**config.mk**
```make
export PLATFORM = ihp-sg13g2
export DESIGN_NAME = alarm_scheduler
export DESIGN_NICKNAME = d
export VERILOG_FILES = /design/src/rtl/alarm_scheduler.sv
export SDC_FILE = /design/constraint.sdc
export NUM_CORES = 1
export LEC_CHECK = 0
export ABC_AREA = 1
export BUFFER_PORTS_ARGS = -buffer_cell sg13g2_buf_2
export CAP_MARGIN = 0
export CELL_PAD_IN_SITES_DETAIL_PLACEMENT = 1
export CELL_PAD_IN_SITES_GLOBAL_PLACEMENT = 1
export CORE_ASPECT_RATIO = 2
export CORE_MARGIN = 20
export CORE_UTILIZATION = 47
export DETAILED_ROUTE_END_ITERATION = 8
export PLACE_DENSITY_LB_ADDON = 0.1
export SYNTH_ARGS = -nofsm -noshare
export SYNTH_HDL_FRONTEND = slang
export SYNTH_SLANG_ARGS = --single-unit
```
**constraint.sdc**
```tcl
create_clock -name clk -period 2.65 [get_ports clk]
set_input_delay 0.53 -clock clk [delete_from_list [all_inputs] [get_ports clk]]
set_output_delay 0.53 -clock clk [all_outputs]
set_load 0.01 [all_outputs]
```
**src/rtl/alarm_scheduler.sv**
```systemverilog
`default_nettype none
// ============================================================================
// Module   : alarm_scheduler
// Brief    : Temperature zone classifier (hysteresis + debounce) with a timed
//            mute window; drives the buzzer command estado.
// Revision : 1.0 - initial release
// ============================================================================
module alarm_scheduler #(
    parameter int TEMP_W      = 8,
    parameter int COLD_TH     = 18,
    parameter int HOT_TH      = 30,
    parameter int HYST        = 2,
    parameter int DEBOUNCE    = 4,
    parameter int MUTE_CYCLES = 500_000_000
) (
    input  logic              clk,
    input  logic              rst_n,
    input  logic [TEMP_W-1:0] temp,
    input  logic              temp_valid,
    input  logic              mute,
    output logic [1:0]        estado,
    output logic [1:0]        zona,
    output logic              muted
);

    localparam int CW = $clog2(DEBOUNCE + 1);
    localparam int TW = (MUTE_CYCLES > 1) ? $clog2(MUTE_CYCLES) : 1;

    localparam logic [CW-1:0]   c_debounce  = CW'(DEBOUNCE);
    localparam logic [TW-1:0]   c_mute_load = TW'(MUTE_CYCLES - 1);
    // Thresholds carry one extra bit so COLD_TH+HYST cannot wrap.
    localparam logic [TEMP_W:0] c_cold_th   = (TEMP_W+1)'(COLD_TH);
    localparam logic [TEMP_W:0] c_hot_th    = (TEMP_W+1)'(HOT_TH);
    localparam logic [TEMP_W:0] c_cold_hi   = (TEMP_W+1)'(COLD_TH + HYST);
    localparam logic [TEMP_W:0] c_hot_lo    = (TEMP_W+1)'((HOT_TH > HYST) ? (HOT_TH - HYST) : 0);

    localparam logic [1:0] c_frio   = 2'd0;
    localparam logic [1:0] c_normal = 2'd1;
    localparam logic [1:0] c_quente = 2'd2;

    typedef enum logic [0:0] {
        S_IDLE  = 1'b0,
        S_MUTED = 1'b1
    } state_t;

    state_t          r_state;
    state_t          w_state_nxt;
    logic [1:0]      r_zona;
    logic [1:0]      w_zona_nxt;
    logic [1:0]      r_estado;
    logic [1:0]      w_estado_nxt;
    logic [1:0]      r_cand;
    logic [1:0]      w_cand_nxt;
    logic [1:0]      w_cand;
    logic [CW-1:0]   r_cnt;
    logic [CW-1:0]   w_cnt_nxt;
    logic [TW-1:0]   r_timer;
    logic [TW-1:0]   w_timer_nxt;
    logic            w_zone_chg;
    logic [TEMP_W:0] w_temp;

    assign w_temp = {1'b0, temp};

    // Candidate zone depends on the current zone (hysteresis).
    always_comb begin
        w_cand = r_zona;
        case (r_zona)
            c_frio: begin
                if (w_temp > c_hot_th)        w_cand = c_quente;
                else if (w_temp >= c_cold_hi) w_cand = c_normal;
                else                          w_cand = c_frio;
            end
            c_quente: begin
                if (w_temp < c_cold_th)       w_cand = c_frio;
                else if (w_temp <= c_hot_lo)  w_cand = c_normal;
                else                          w_cand = c_quente;
            end
            default: begin
                if (w_temp < c_cold_th)       w_cand = c_frio;
                else if (w_temp > c_hot_th)   w_cand = c_quente;
                else                          w_cand = c_normal;
            end
        endcase
    end

    always_comb begin
        w_cnt_nxt  = r_cnt;
        w_cand_nxt = r_cand;
        w_zona_nxt = r_zona;
        w_zone_chg = 1'b0;
        if (temp_valid) begin
            if (w_cand == r_zona) begin
                w_cnt_nxt = '0;
            end else if (w_cand == r_cand) begin
                w_cnt_nxt = r_cnt + 1'b1;
            end else begin
                w_cand_nxt = w_cand;
                w_cnt_nxt  = CW'(1);
            end
            if ((w_cand != r_zona) && (w_cnt_nxt == c_debounce)) begin
                w_zona_nxt = w_cand;
                w_cnt_nxt  = '0;
                w_zone_chg = 1'b1;
            end
        end
    end

    // A zone change always beats a mute request on the same edge.
    always_comb begin
        w_state_nxt = r_state;
        w_timer_nxt = r_timer;
        case (r_state)
            S_IDLE: begin
                if (mute && (r_zona != c_normal) && !w_zone_chg) begin
                    w_state_nxt = S_MUTED;
                    w_timer_nxt = c_mute_load;
                end
            end
            S_MUTED: begin
                if (w_zone_chg) begin
                    w_state_nxt = S_IDLE;
                    w_timer_nxt = '0;
                end else if (mute) begin
                    w_timer_nxt = c_mute_load;
                end else if (r_timer == '0) begin
                    w_state_nxt = S_IDLE;
                end else begin
                    w_timer_nxt = r_timer - 1'b1;
                end
            end
            default: begin
                w_state_nxt = S_IDLE;
                w_timer_nxt = '0;
            end
        endcase
        w_estado_nxt = (w_state_nxt == S_MUTED) ? c_normal : w_zona_nxt;
    end

    always_ff @(posedge clk) begin
        if (!rst_n) begin
            r_state  <= S_IDLE;
            r_zona   <= c_normal;
            r_estado <= c_normal;
            r_cand   <= '0;
            r_cnt    <= '0;
            r_timer  <= '0;
        end else begin
            r_state  <= w_state_nxt;
            r_zona   <= w_zona_nxt;
            r_estado <= w_estado_nxt;
            r_cand   <= w_cand_nxt;
            r_cnt    <= w_cnt_nxt;
            r_timer  <= w_timer_nxt;
        end
    end

    assign estado = r_estado;
    assign zona   = r_zona;
    assign muted  = (r_state == S_MUTED);

endmodule
`default_nettype wire

```
# == Word-level counts from Yosys, hierarchy flattened ==
# Index checks and enable logic that the tools add are counted.
# totals
register_bits,39
in_bits,12
output_inout_bits,5
word_cells,58
# classes
add_sub_neg,2
n_lt_le_gt_ge,4
n_eq_ne,8
mux,25
bitwise_logic,4
n_reduce_logical,9
# ops
operator,n
29-bit two-way mux,4
29-bit one-hot mux with 2 select lines,1
29-bit logical NOT,1
"29-bit by 1-bit subtractor with 29-bit output, second input constant",1
2-bit two-way mux,7
3-bit two-way mux,4
"8-bit by 5-bit >= comparator with 1-bit output, second input constant",1
"8-bit by 5-bit > comparator with 1-bit output, second input constant",1
"8-bit by 5-bit <= comparator with 1-bit output, second input constant",1
"8-bit by 5-bit less-than comparator with 1-bit output, second input constant",1
1-bit two-way mux,7
2-bit == test,2
"4-bit != test, second input constant",1
1-bit inverter,4
2-bit one-hot mux with 2 select lines,1
"3-bit by 1-bit adder with 3-bit output, second input constant",1
"3-bit == test, second input constant",1
1-bit logical AND,3
3-bit AND reduction,1
"2-bit == test, second input constant",1
2-bit logical NOT,1
"2-bit by 1-bit != test with 1-bit output, second input constant",1
2-bit != test,1
"2-bit != test, second input constant",1
other kinds (4),4

# == Logic depth before layout (Yosys ltp) ==
# Gate-level depths: netlist of the first run.
# depth
word_depth,17
mapped_depth,16
ltp_nobuf,16

# == Worst setup path before layout of the first run ==
# OpenSTA, ideal clock, no wires.
# synth_timing
path_type,input to register
from,input temp[6]
to,register r_timer[24]
setup_ns,0.123
arrival_ns,1.807
required_time_ns,2.527
setup_slack_ns,0.720
stages,14
n_path_buf,2
path_cell_list,nor2_1 > nand3_1 > nor2_1 > nand2b_1 > nand3_1 > nand2_1 > xnor2_1 > nor2b_1 > nand3_1 > nand3_1 > buf_4 > nand2_2 > buf_8 > a21oi_2
# synth_via
elab_chain_len,16
word_cells_on_any_way,28
classes_between,order compare (4); eq/ne (6); mux (14); reduce/logical (4)
# synth_lines
element,line_no,text
from (decl),18,"input logic [TEMP_W-1:0] temp,"
8-bit by 5-bit > comparator with 1-bit output (tied with other cells),"69, 80",
2-bit two-way mux (tied with other cells),80,else if (w_temp > c_hot_th) w_cand = c_quente;
"2-bit two-way mux, on equally long branches","79, 69, 74",
2-bit one-hot mux with 2 select lines (*),67,case (r_zona)
2-bit == test,94,end else if (w_cand == r_cand) begin
3-bit two-way mux,94,
3-bit two-way mux,92,if (w_cand == r_zona) begin
3-bit two-way mux,91,if (temp_valid) begin
3-bit == test,100,if ((w_cand != r_zona) && (w_cnt_nxt == c_debounce)) begin
1-bit logical AND (*),100,
1-bit two-way mux (*),100,
1-bit two-way mux (*),91,
1-bit logical NOT,114,if (mute && (r_zona != c_normal) && !w_zone_chg) begin
1-bit logical AND,114,
2-bit != test (no line),--,
2-bit AND reduction (no line),--,
to (signal assigned),153,r_timer <= w_timer_nxt;
to (decl),57,logic [TW-1:0] r_timer;
# Every way passes the cells marked *; elsewhere a longest branch is shown, timed or not. The select of a mux whose other input is x is not followed.
# A chain may end at the register's enable or synchronous reset.

# == Final worst setup path of the first run ==
# layout_timing
from,input temp[6]
to,register r_timer[2]
# The elaborated chain is that of the path after synthesis.

==> impl_metrics.json, run 1 <==
{
  "globalRouteTotalUtil_pct": 7.17,
  "fp.dieArea_um2": 19800,
  "ant_nets": 0,
  "cts_made_buffers": 9,
  "maxClockFrequency_ghz": 0.455,
  "min_from": "r_cnt[2]$_SDFFE_PN0P_",
  "avgSynthCellArea_um2": 13.1,
  "cts_setup_buffers": 0,
  "routed_via_density": 5.55,
  "final.hold.worst_slack_ns": 0.282,
  "dpl_worst_slack_ns": 0.218,
  "metal3_length_mm": 3.00,
  "drtIter0Drc": 133,
  "share_of_cells_above_drive_strength_1_pct": 13.0,
  "leakage_power_of_the_design_nw": 235,
  "clk_latency_ns": 0.23,
  "tritoncts_clock_tree": "built",
  "first_pass_iters": 4,
  "wl_per_cell_um": 22.4,
  "ys_seq_elements": 39,
  "first_global_vias": 2369,
  "finalHoldViolCount": 0,
  "post_synth_instance_area_um2": 4590,
  "mostFrequentLayoutCell": "sg13g2_nand3_1",
  "fin_skew_ns": 0.00793,
  "die_width_um": 110,
  "worstSetupPathType": "input port to register",
  "metal2_length_mm": 6.18,
  "worst_hold_path_type": "register to register",
  "metal4_length_um": 277,
  "insertedDiodeCount": 0,
  "die_height_um": 180,
  "worstPathMaxFanout": 8,
  "worst_slew_margin_rel_pct": 91.3,
  "maxCapViolCount": 0,
  "gpl.final_weighted_congestion": 0.483,
  "hpwlAfterDp_mm": 7.70,
  "synthToLayoutAreaGrowth_pct": 13.2,
  "report.final.setup_viol": 0,
  "grt_start_max_net_pins": 9,
  "timing.critical_path.from_type": "input port",
  "quantity_of_hold_fixing_buffers_added_after_cts": 0,
  "critPathCaptureType": "register",
  "start_util_pct": 48.5,
  "crit_path_start": "temp[6]",
  "global_route.overflow_total": 0,
  "placedCellCount": 413,
  "netlist_top_cells_area": "sg13g2_dfrbpq_1 42%, sg13g2_nand3_1 12%, sg13g2_nand2_1 8.9%",
  "fin_tns_setup_ns": 0,
  "cts_root_buf": "sg13g2_buf_4",
  "synthCells": 350,
  "yosysSeqAreaShare_pct": 41.6,
  "final_clock_period_utilization_by_the_worst_path_pct": 82.9,
  "io_pins": 17,
  "count_of_inserted_tapcells": 0,
  "max_fanout_violation_count": 0,
  "clock_pin_slew_worst_setup_and_hold_paths_ns": 0.04,
  "drc": 0,
  "num_vias": 2348,
  "port-buffer-count": 16,
  "antenna_found_initial": 0,
  "ys_types": 25,
  "clock_path_buffers": 2,
  "synthDominantAreaCellType": "sg13g2_dfrbpq_1",
  "rsz0062_at_grt": "false",
  "grt_pass1_wl_mm": 15.2,
  "run_status": "finished, final reports clean",
  "coreArea_um2": 9470,
  "routed_wl_mm": 9.48,
  "yosys_warnings": 1,
  "report.final.slew_viol_count": 0,
  "critical_path_required_ns": 2.76,
  "fin_crit_ns": 2.20,
  "clock_sinks": 39,
  "max-vdd-ir-drop_mv": 1.71,
  "cts.repair.resized": 0,
  "cellPowerDensity_nw_per_um2": 226,
  "floorplan.rows": 36,
  "nFillCells": 741,
  "tightest_slew_ns": 0.217,
  "clock_tree.htree_level_count": 3,
  "final_nets": 436,
  "instances_no_fill": 423,
  "commonest_non_fill_non_tap_cells_in_the_layout": "61 x sg13g2_nand3_1, 56 x sg13g2_nand2_1, 53 x sg13g2_inv_1",
  "finish.utilization_pct": 54.9,
  "topRoutingLayerUsed": "Metal5",
  "arrival_ns": 2.31,
  "regToRegStartpoint": "zona[1]$_SDFF_PN0_",
  "final_critical_path_setup_slack_ns": 0.453,
  "synth_top_area_share_pct": 41.6
}
stage by stage:
step	instance area (µm²)	total power, W
after floorplan	4870	0.000885
after global placement	5060	0.000915
after detailed placement	5060	0.000917
after CTS	5200	0.00118
after global routing	5200	0.00122
final	5200	0.00118
cell usage after synthesis:
cell and number:
sg13g2_nand3_1 61, sg13g2_a21oi_1 11, sg13g2_a21o_1 1, sg13g2_xor2_1 1, sg13g2_nand2b_1 4, sg13g2_nand2_1 56
sg13g2_nor2_2 2, sg13g2_buf_4 1, sg13g2_nand3b_1 4, sg13g2_dfrbpq_1 39, sg13g2_xnor2_1 7, sg13g2_nor2_1 39
sg13g2_inv_4 1, sg13g2_and2_1 2, sg13g2_nor3_1 8, sg13g2_nand2_2 2, sg13g2_tiehi 1, sg13g2_inv_1 52
sg13g2_a21oi_2 20, sg13g2_nand4_1 3, sg13g2_buf_8 2, sg13g2_nor3_2 3, sg13g2_o21ai_1 13, sg13g2_nor2b_1 7
sg13g2_buf_1 10
final timing paths:
kind,to,slack [ns],cells after the start
hold / removal,r_cnt[2]$_SDFFE_PN0P_,0.28,1
setup reg to reg,r_timer[2]$_SDFFE_PN0P_,0.71,14
hold reg to reg,r_cnt[2]$_SDFFE_PN0P_,0.28,1
setup / recovery,r_timer[2]$_SDFFE_PN0P_,0.45,16
sequential cells by signal (all words and copies together), names as in the netlist:
signal,cells
r_cand,2
muted,1
estado,2
r_timer,29
zona,2
r_cnt,3
routing by layer:
| metal | vias to the layer above | GRT usage [%] |
|---|---|---|
| Metal1 | 1267 | - |
| Metal2 | 1042 | 23.3 |
| Metal3 | 37 | 7.68 |
| Metal4 | 2 | 0.176 |
| Metal5 | - | 0 |
cell type report:
class                   count  area [µm²]  area share, %
clock buffers               9         131           2.51
clock inverters             1        5.44          0.105
inverters                  53         294           5.65
multi-input cells         244        2250           43.2
flip-flops and latches     39        1910           36.8
tie cells                  39         283           5.45
repair buffers             38         328           6.32
power by group:
group / switching, W / internal [W]
combinational: 0.0000689 / 0.0000373
clock: 0.000142 / 0.000126
sequential: 0.00000353 / 0.000800
total: 0.000214 / 0.000963
cell families after synthesis:
kind of cell / share of synthesized area (%)
and+or+nand+nor: 35.0
buffers and inverters: 9.32
AOI/OAI and AO/OA: 11.3
DFF: 41.6
xor gates and xnor gates: 2.53
other: 0.158
critical path: stages:
cell	delay (ns)
sg13g2_buf_2	0.06
sg13g2_nor2_1	0.06
sg13g2_nand3_1	0.12
sg13g2_nor2_1	0.11
sg13g2_nand2b_1	0.12
sg13g2_nand3_1	0.09
sg13g2_nand3_1	0.16
sg13g2_nand2_1	0.06
sg13g2_nand2_1	0.06
sg13g2_nor2b_1	0.11
sg13g2_nand3_1	0.20
sg13g2_nand2_1	0.07
sg13g2_nand2_1	0.14
sg13g2_nand2_2	0.17
sg13g2_buf_4	0.19
sg13g2_a21oi_2	0.07
Power figures use the tool's default switching activity.
==> run 2: changes to the inputs <==
Settings changed: CORE_UTILIZATION 47 to 43.
Clock period 2.65 ns to 1.85 ns, I/O delays scaled along.
==> run 2 against run 1 <==
- combinational power up 72%
- sequential share of layout area down 5.0 points
- final cell count up 12%
- count of clock-buffer cells in the layout up 6
- sequential power up 43%
- worst setup slack worse by 0.44 ns
- wire length up 7.6%
- critical path depth down 2
- cell area up 16%
- register-to-register slack worse by 0.69 ns
- die area up 6.5%
- critical endpoint is now r_timer[8]$_SDFFE_PN0P_
- largest cell class unchanged
==> impl_metrics.json, run 2 (same netlist as run 1, synthesis figures left out) <==
{
  "run_status": "finished, final reports clean",
  "share_of_cells_above_drive_strength_1_pct": 21.3,
  "nFillCells": 758,
  "cts_root_buf": "sg13g2_buf_8",
  "seq_power_share_pct": 58.5,
  "grt_pass1_wl_mm": 16.1,
  "wl_per_cell_um": 21.5,
  "critical_path_required_ns": 1.91,
  "leakage_power_of_the_design_nw": 235,
  "routed_wl_mm": 10.2,
  "comb_power_share_pct": 9.2,
  "global_route.overflow_total": 0,
  "clock_pin_slew_worst_setup_and_hold_paths_ns": 0.03,
  "fin_crit_ns": 1.83,
  "finish.utilization_pct": 59.4,
  "worstPathMaxFanout": 5,
  "dpl_worst_slack_ns": -0.240,
  "registers.top_by_ff_count": "r_timer",
  "rsz0062_at_grt": "true",
  "start_util_pct": 45.3,
  "cellPowerDensity_nw_per_um2": 328,
  "first_global_vias": 2505,
  "metal4_usage_pct": 0.391,
  "power.share.clock_pct": 32.2,
  "critical_path.endpoint": "r_timer[8]$_SDFFE_PN0P_",
  "fin_tns_setup_ns": 0,
  "hpwlAfterDp_mm": 8.02,
  "max_fanout_violation_count": 0,
  "insertedDiodeCount": 0,
  "max-vdd-ir-drop_mv": 3.39,
  "timing.critical_path.from_type": "register",
  "clock_path_buffers": 2,
  "power.switching_w": 0.000354,
  "grt_start_max_net_pins": 9,
  "maxCapViolCount": 0,
  "clock_sinks": 39,
  "globalRouteTotalUtil_pct": 7.10,
  "mostFrequentLayoutCell": "sg13g2_nand3_1",
  "num_vias": 2558,
  "antenna_found_initial": 0,
  "clock_tree.htree_level_count": 3,
  "crit_path_start": "r_timer[4]$_SDFFE_PN0P_",
  "top_regs": "r_timer: 29 flops, r_cnt: 3 flops",
  "tightest_slew_ns": 0.222,
  "arrival_ns": 1.89,
  "floorplan.rows": 37,
  "regToRegStartpoint": "r_timer[4]$_SDFFE_PN0P_",
  "grt_use_metal2_pct": 22.1,
  "commonest_non_fill_non_tap_cells_in_the_layout": "61 x sg13g2_nand3_1, 53 x sg13g2_inv_1, 52 x sg13g2_buf_1",
  "rr_worst_depth": 14,
  "use_metal3_pct": 7.81,
  "quantity_of_hold_fixing_buffers_added_after_cts": 0,
  "final_critical_path_setup_slack_ns": 0.0176,
  "report.final.setup_viol": 0,
  "first_pass_iters": 4,
  "final_nets": 482,
  "routed_via_density": 5.39,
  "die_height_um": 186,
  "final_clock_period_utilization_by_the_worst_path_pct": 99.0,
  "internal_power_w": 0.00162,
  "critPathCaptureType": "register",
  "drc": 0,
  "tritoncts_clock_tree": "built",
  "io_pins": 17,
  "synthToLayoutAreaGrowth_pct": 31.1,
  "ant_nets": 0,
  "die_width_um": 113,
  "sw_frac_of_total_pct": 17.9,
  "gr-max-usage-layer": "Metal2",
  "largest_reg_flops": 29,
  "finalHoldViolCount": 0,
  "port-buffer-count": 16,
  "coreArea_um2": 10100,
  "count_of_inserted_tapcells": 0,
  "fp.dieArea_um2": 21000,
  "worstSetupPathType": "register to register",
  "worst_slew_margin_rel_pct": 91.1,
  "cts_made_buffers": 9,
  "worst_r2r_endpoint": "r_timer[8]$_SDFFE_PN0P_",
  "clk_latency_ns": 0.18,
  "report.final.slew_viol_count": 0,
  "worst-r2r-setup-slack_ns": 0.02,
  "worst_hold_path_type": "register to register",
  "gpl.final_weighted_congestion": 0.458,
  "fin_skew_ns": 0.00479,
  "maxClockFrequency_ghz": 0.546,
  "drtIter0Drc": 125
}
[run 2: cell types whose count changed in the layout (fill, tap and decap cells not counted), sizes merged]
cell / previous run / this run
buf: 47 / 99
[run 2: layout make-up]
type	instances	area, µm²	area share (%)
multi-input combinational	244	2340	38.9
sequential	39	1910	31.8
timing repair buffer	84	902	15.0
inverter	53	318	5.27
tie	39	283	4.70
clock buffer	15	256	4.25
clock inverter	1	5.44	0.0904
[run 2: through the flow]
stage               hold slack [ns]  std cells  instance area (µm²)  total power (W)
finish                        0.276        475                 6020          0.00197
global placement              0.268        447                 5410          0.00133
floorplan                     0.258        388                 4900          0.00127
CTS                           0.280        464                 5690          0.00198
global route                  0.296        475                 6020          0.00205
detailed placement            0.271        447                 5410          0.00133
[run 2: worst min path at each step]
stage                                      from                     to  slack, ns  cells after the start
after global routing      r_cnt[2]$_SDFFE_PN0P_  r_cnt[2]$_SDFFE_PN0P_       0.30                      1
after global placement    r_cnt[2]$_SDFFE_PN0P_  r_cnt[2]$_SDFFE_PN0P_       0.27                      1
final                     r_cnt[2]$_SDFFE_PN0P_  r_cnt[2]$_SDFFE_PN0P_       0.28                      1
after floorplan           r_cnt[2]$_SDFFE_PN0P_  r_cnt[2]$_SDFFE_PN0P_       0.26                      1
after CTS                 r_cnt[2]$_SDFFE_PN0P_  r_cnt[2]$_SDFFE_PN0P_       0.28                      1
after detailed placement  r_cnt[2]$_SDFFE_PN0P_  r_cnt[2]$_SDFFE_PN0P_       0.27                      1
[run 2: worst max-delay path, stage by stage (launching register included)]
cell	delay, ns
sg13g2_dfrbpq_1	0.17
sg13g2_inv_1	0.07
sg13g2_nand4_1	0.15
sg13g2_buf_2	0.12
sg13g2_nor3_2	0.11
sg13g2_nand4_1	0.20
sg13g2_nor3_2	0.17
sg13g2_nand2_2	0.08
sg13g2_nor3_2	0.11
sg13g2_nand3_1	0.16
sg13g2_buf_4	0.13
sg13g2_buf_4	0.09
sg13g2_nand3_1	0.04
sg13g2_nand2_1	0.06
sg13g2_nor2_1	0.06
[run 2: power groups by stage]
stage	combinational, W	clock, W	sequential [W]
2_1_floorplan	0.000105	0	0.00116
3_3_place_gp	0.000166	0	0.00116
3_5_place_dp	0.000170	0	0.00116
4_1_cts	0.000171	0.000652	0.00115
5_1_grt	0.000205	0.000691	0.00115
6_report	0.000182	0.000636	0.00115
[run 2: layer usage]
metal	wire [µm]	vias to the layer above
Metal3	3250	67
Metal5	0	-
Metal2	6430	1112
Metal4	526	0
Metal1	-	1379
[run 2: timing repair]
| action | CTS | global route |
|---|---|---|
| resized for setup | 3 | 32 |
| setup endpoints to repair | 24 | 34 |
| pin swaps | 1 | 9 |
| setup buffers | 1 | 11 |
==> run 3: changes to the inputs <==
Settings changed: PLACE_DENSITY_LB_ADDON 0.1 to 0.08.
==> run 3 against run 2 <==
- the run now ends with setup timing unresolved
- final cell count shrank 1.1%
- die area unchanged
- worst setup slack lost 0.088 ns
- non-clock buffer count is 5 lower
- global-route usage shrank 0.28 points
- critical path depth up 4
- highest routed layer unchanged
- register-to-register slack better by 0.02 ns
- combinational power about the same
- fmax down 4.6%
- flip-flop and latch count unchanged
- cell area is 0.87% lower
==> impl_metrics.json, run 3 (same netlist as run 1, synthesis figures left out) <==
{
  "final_clock_period_utilization_by_the_worst_path_pct": 104,
  "report.final.setup_viol": 24,
  "cellPowerDensity_nw_per_um2": 331,
  "arrival_ns": 1.98,
  "critPathCaptureType": "register",
  "rsz0062_at_grt": "true",
  "p_total_w": 0.00198,
  "tightest_slew_ns": 0.247,
  "tritoncts_clock_tree": "built",
  "maxClockFrequency_ghz": 0.521,
  "num_vias": 2562,
  "rr_worst_depth": 14,
  "antenna_found_initial": 0,
  "fin_crit_ns": 1.92,
  "run_status": "finished, violations left",
  "floorplan.rows": 37,
  "max-vdd-ir-drop_mv": 5.51,
  "fp.dieArea_um2": 21000,
  "first_global_vias": 2458,
  "worstPathMaxFanout": 6,
  "final_nets": 477,
  "clk_latency_ns": 0.17,
  "final.hold.worst_slack_ns": 0.274,
  "clock_tree.htree_level_count": 3,
  "gpl.final_weighted_congestion": 0.459,
  "registers.top_by_ff_count": "r_timer",
  "internal_power_w": 0.00162,
  "largest_reg_flops": 29,
  "count_of_inserted_tapcells": 0,
  "timing.critical_path.from_type": "input port",
  "drtIter0Drc": 121,
  "coreArea_um2": 10100,
  "instances_no_fill": 470,
  "insertedDiodeCount": 0,
  "power.share.clock_pct": 32.5,
  "share_of_cells_above_drive_strength_1_pct": 21.1,
  "mostFrequentLayoutCell": "sg13g2_nand3_1",
  "finalHoldViolCount": 0,
  "hpwlAfterDp_mm": 7.86,
  "seq_power_share_pct": 58.4,
  "ant_nets": 0,
  "clock_pin_slew_worst_setup_and_hold_paths_ns": 0.03,
  "routed_wl_mm": 10.1,
  "failed_checks": "setup timing",
  "grt_pass1_wl_mm": 15.6,
  "drc": 0,
  "global_route.overflow_total": 0,
  "start_util_pct": 45.3,
  "maxCapViolCount": 0,
  "first_pass_iters": 4,
  "grt_start_max_net_pins": 9,
  "globalRouteTotalUtil_pct": 6.82,
  "commonest_non_fill_non_tap_cells_in_the_layout": "61 x sg13g2_nand3_1, 52 x sg13g2_inv_1, 52 x sg13g2_buf_1",
  "routed_via_density": 5.45,
  "worst_slew_margin_rel_pct": 90.1,
  "cts_root_buf": "sg13g2_buf_8",
  "clock_sinks": 39,
  "synthToLayoutAreaGrowth_pct": 29.9,
  "power.switching_w": 0.000360,
  "worst_hold_path_type": "register to register",
  "die_width_um": 113,
  "io_pins": 17,
  "hold_path_depth": 1,
  "port-buffer-count": 16,
  "sw_frac_of_total_pct": 18.2,
  "clock_path_buffers": 2,
  "fin_skew_ns": 0.00444,
  "report.final.slew_viol_count": 0,
  "die_height_um": 186,
  "max_fanout_violation_count": 0,
  "comb_power_share_pct": 9.1,
  "quantity_of_hold_fixing_buffers_added_after_cts": 0,
  "top_regs": "r_timer: 29 flops, r_cnt: 3 flops",
  "fin_tns_setup_ns": -1.35,
  "cts_made_buffers": 9,
  "critical_path_required_ns": 1.91,
  "wl_per_cell_um": 21.5,
  "placedCellCount": 442,
  "worstSetupPathType": "input port to register",
  "leakage_power_of_the_design_nw": 237,
  "final_critical_path_setup_slack_ns": -0.0704
}
run 3: changes by cell type in the layout (fill, tap and decap cells not counted), moves of 2 or more:
cell / delta
sg13g2_buf_4: -3
sg13g2_nand2_2: +4
sg13g2_nand2_1: -4
sg13g2_buf_2: -2
run 3: worst max-delay path, cell delays in order:
cell             delay [ns]
sg13g2_buf_16          0.06
sg13g2_nor2_2          0.05
sg13g2_nand3_1         0.11
sg13g2_nor2_2          0.10
sg13g2_nand2b_1        0.12
sg13g2_nand3_1         0.09
sg13g2_buf_2           0.10
sg13g2_a21oi_1         0.08
sg13g2_nor2b_2         0.11
sg13g2_inv_1           0.06
sg13g2_nand3_1         0.17
sg13g2_nand2_1         0.09
sg13g2_nand2_2         0.07
sg13g2_buf_1           0.08
sg13g2_nand2_2         0.06
sg13g2_buf_8           0.11
sg13g2_buf_2           0.09
sg13g2_a21oi_2         0.05
run 3: final timing paths:
| path | start | endpoint | slack, ns |
|---|---|---|---|
| setup / recovery | temp[5] | r_timer[18]$_SDFFE_PN0P_ | -0.07 |
| hold / removal | r_cnt[2]$_SDFFE_PN0P_ | r_cnt[2]$_SDFFE_PN0P_ | 0.27 |
| setup reg to reg | r_timer[1]$_SDFFE_PN0P_ | r_timer[9]$_SDFFE_PN0P_ | 0.04 |
| hold reg to reg | r_cnt[2]$_SDFFE_PN0P_ | r_cnt[2]$_SDFFE_PN0P_ | 0.27 |
run 3: power by group through the flow:
stage | clock [W] | combinational (W) | sequential, W
2_1_floorplan | 0 | 0.000105 | 0.00116
3_3_place_gp | 0 | 0.000159 | 0.00116
3_5_place_dp | 0 | 0.000163 | 0.00116
4_1_cts | 0.000655 | 0.000164 | 0.00115
5_1_grt | 0.000691 | 0.000202 | 0.00115
6_report | 0.000643 | 0.000180 | 0.00115
run 3: final cells by class:
class	count	area (µm²)
Tie cell	39	283
Inverter	53	303
Clock buffer	15	256
Fill cell	770	4170
Timing Repair Buffer	79	862
Multi-Input combinational cell	244	2340
Clock inverter	1	5.44
Sequential cell	39	1910
run 3: routing by layer:
metal | track usage, % | wire, µm
Metal2 | 20.9 | 6430
Metal3 | 8.02 | 3340
Metal4 | 0 | 312
Metal5 | 0 | 0
run 3: what timing repair did:
action	in CTS	in global routing
pin swaps	1	23
endpoints found under the setup margin	10	32
endpoints found under the hold margin	0	0
gates resized for setup	2	32
setup buffers	0	13
run 3: through the flow:
step | instance area, µm² | util, % | setup slack, ns
after floorplan | 4900 | - | -0.0328
after global placement | 5380 | 53.1 | -0.163
after detailed placement | 5380 | 53.1 | -0.213
after CTS | 5650 | 55.8 | 0.0275
after global routing | 5970 | 58.9 | -0.190
final | 5970 | 58.9 | -0.0704
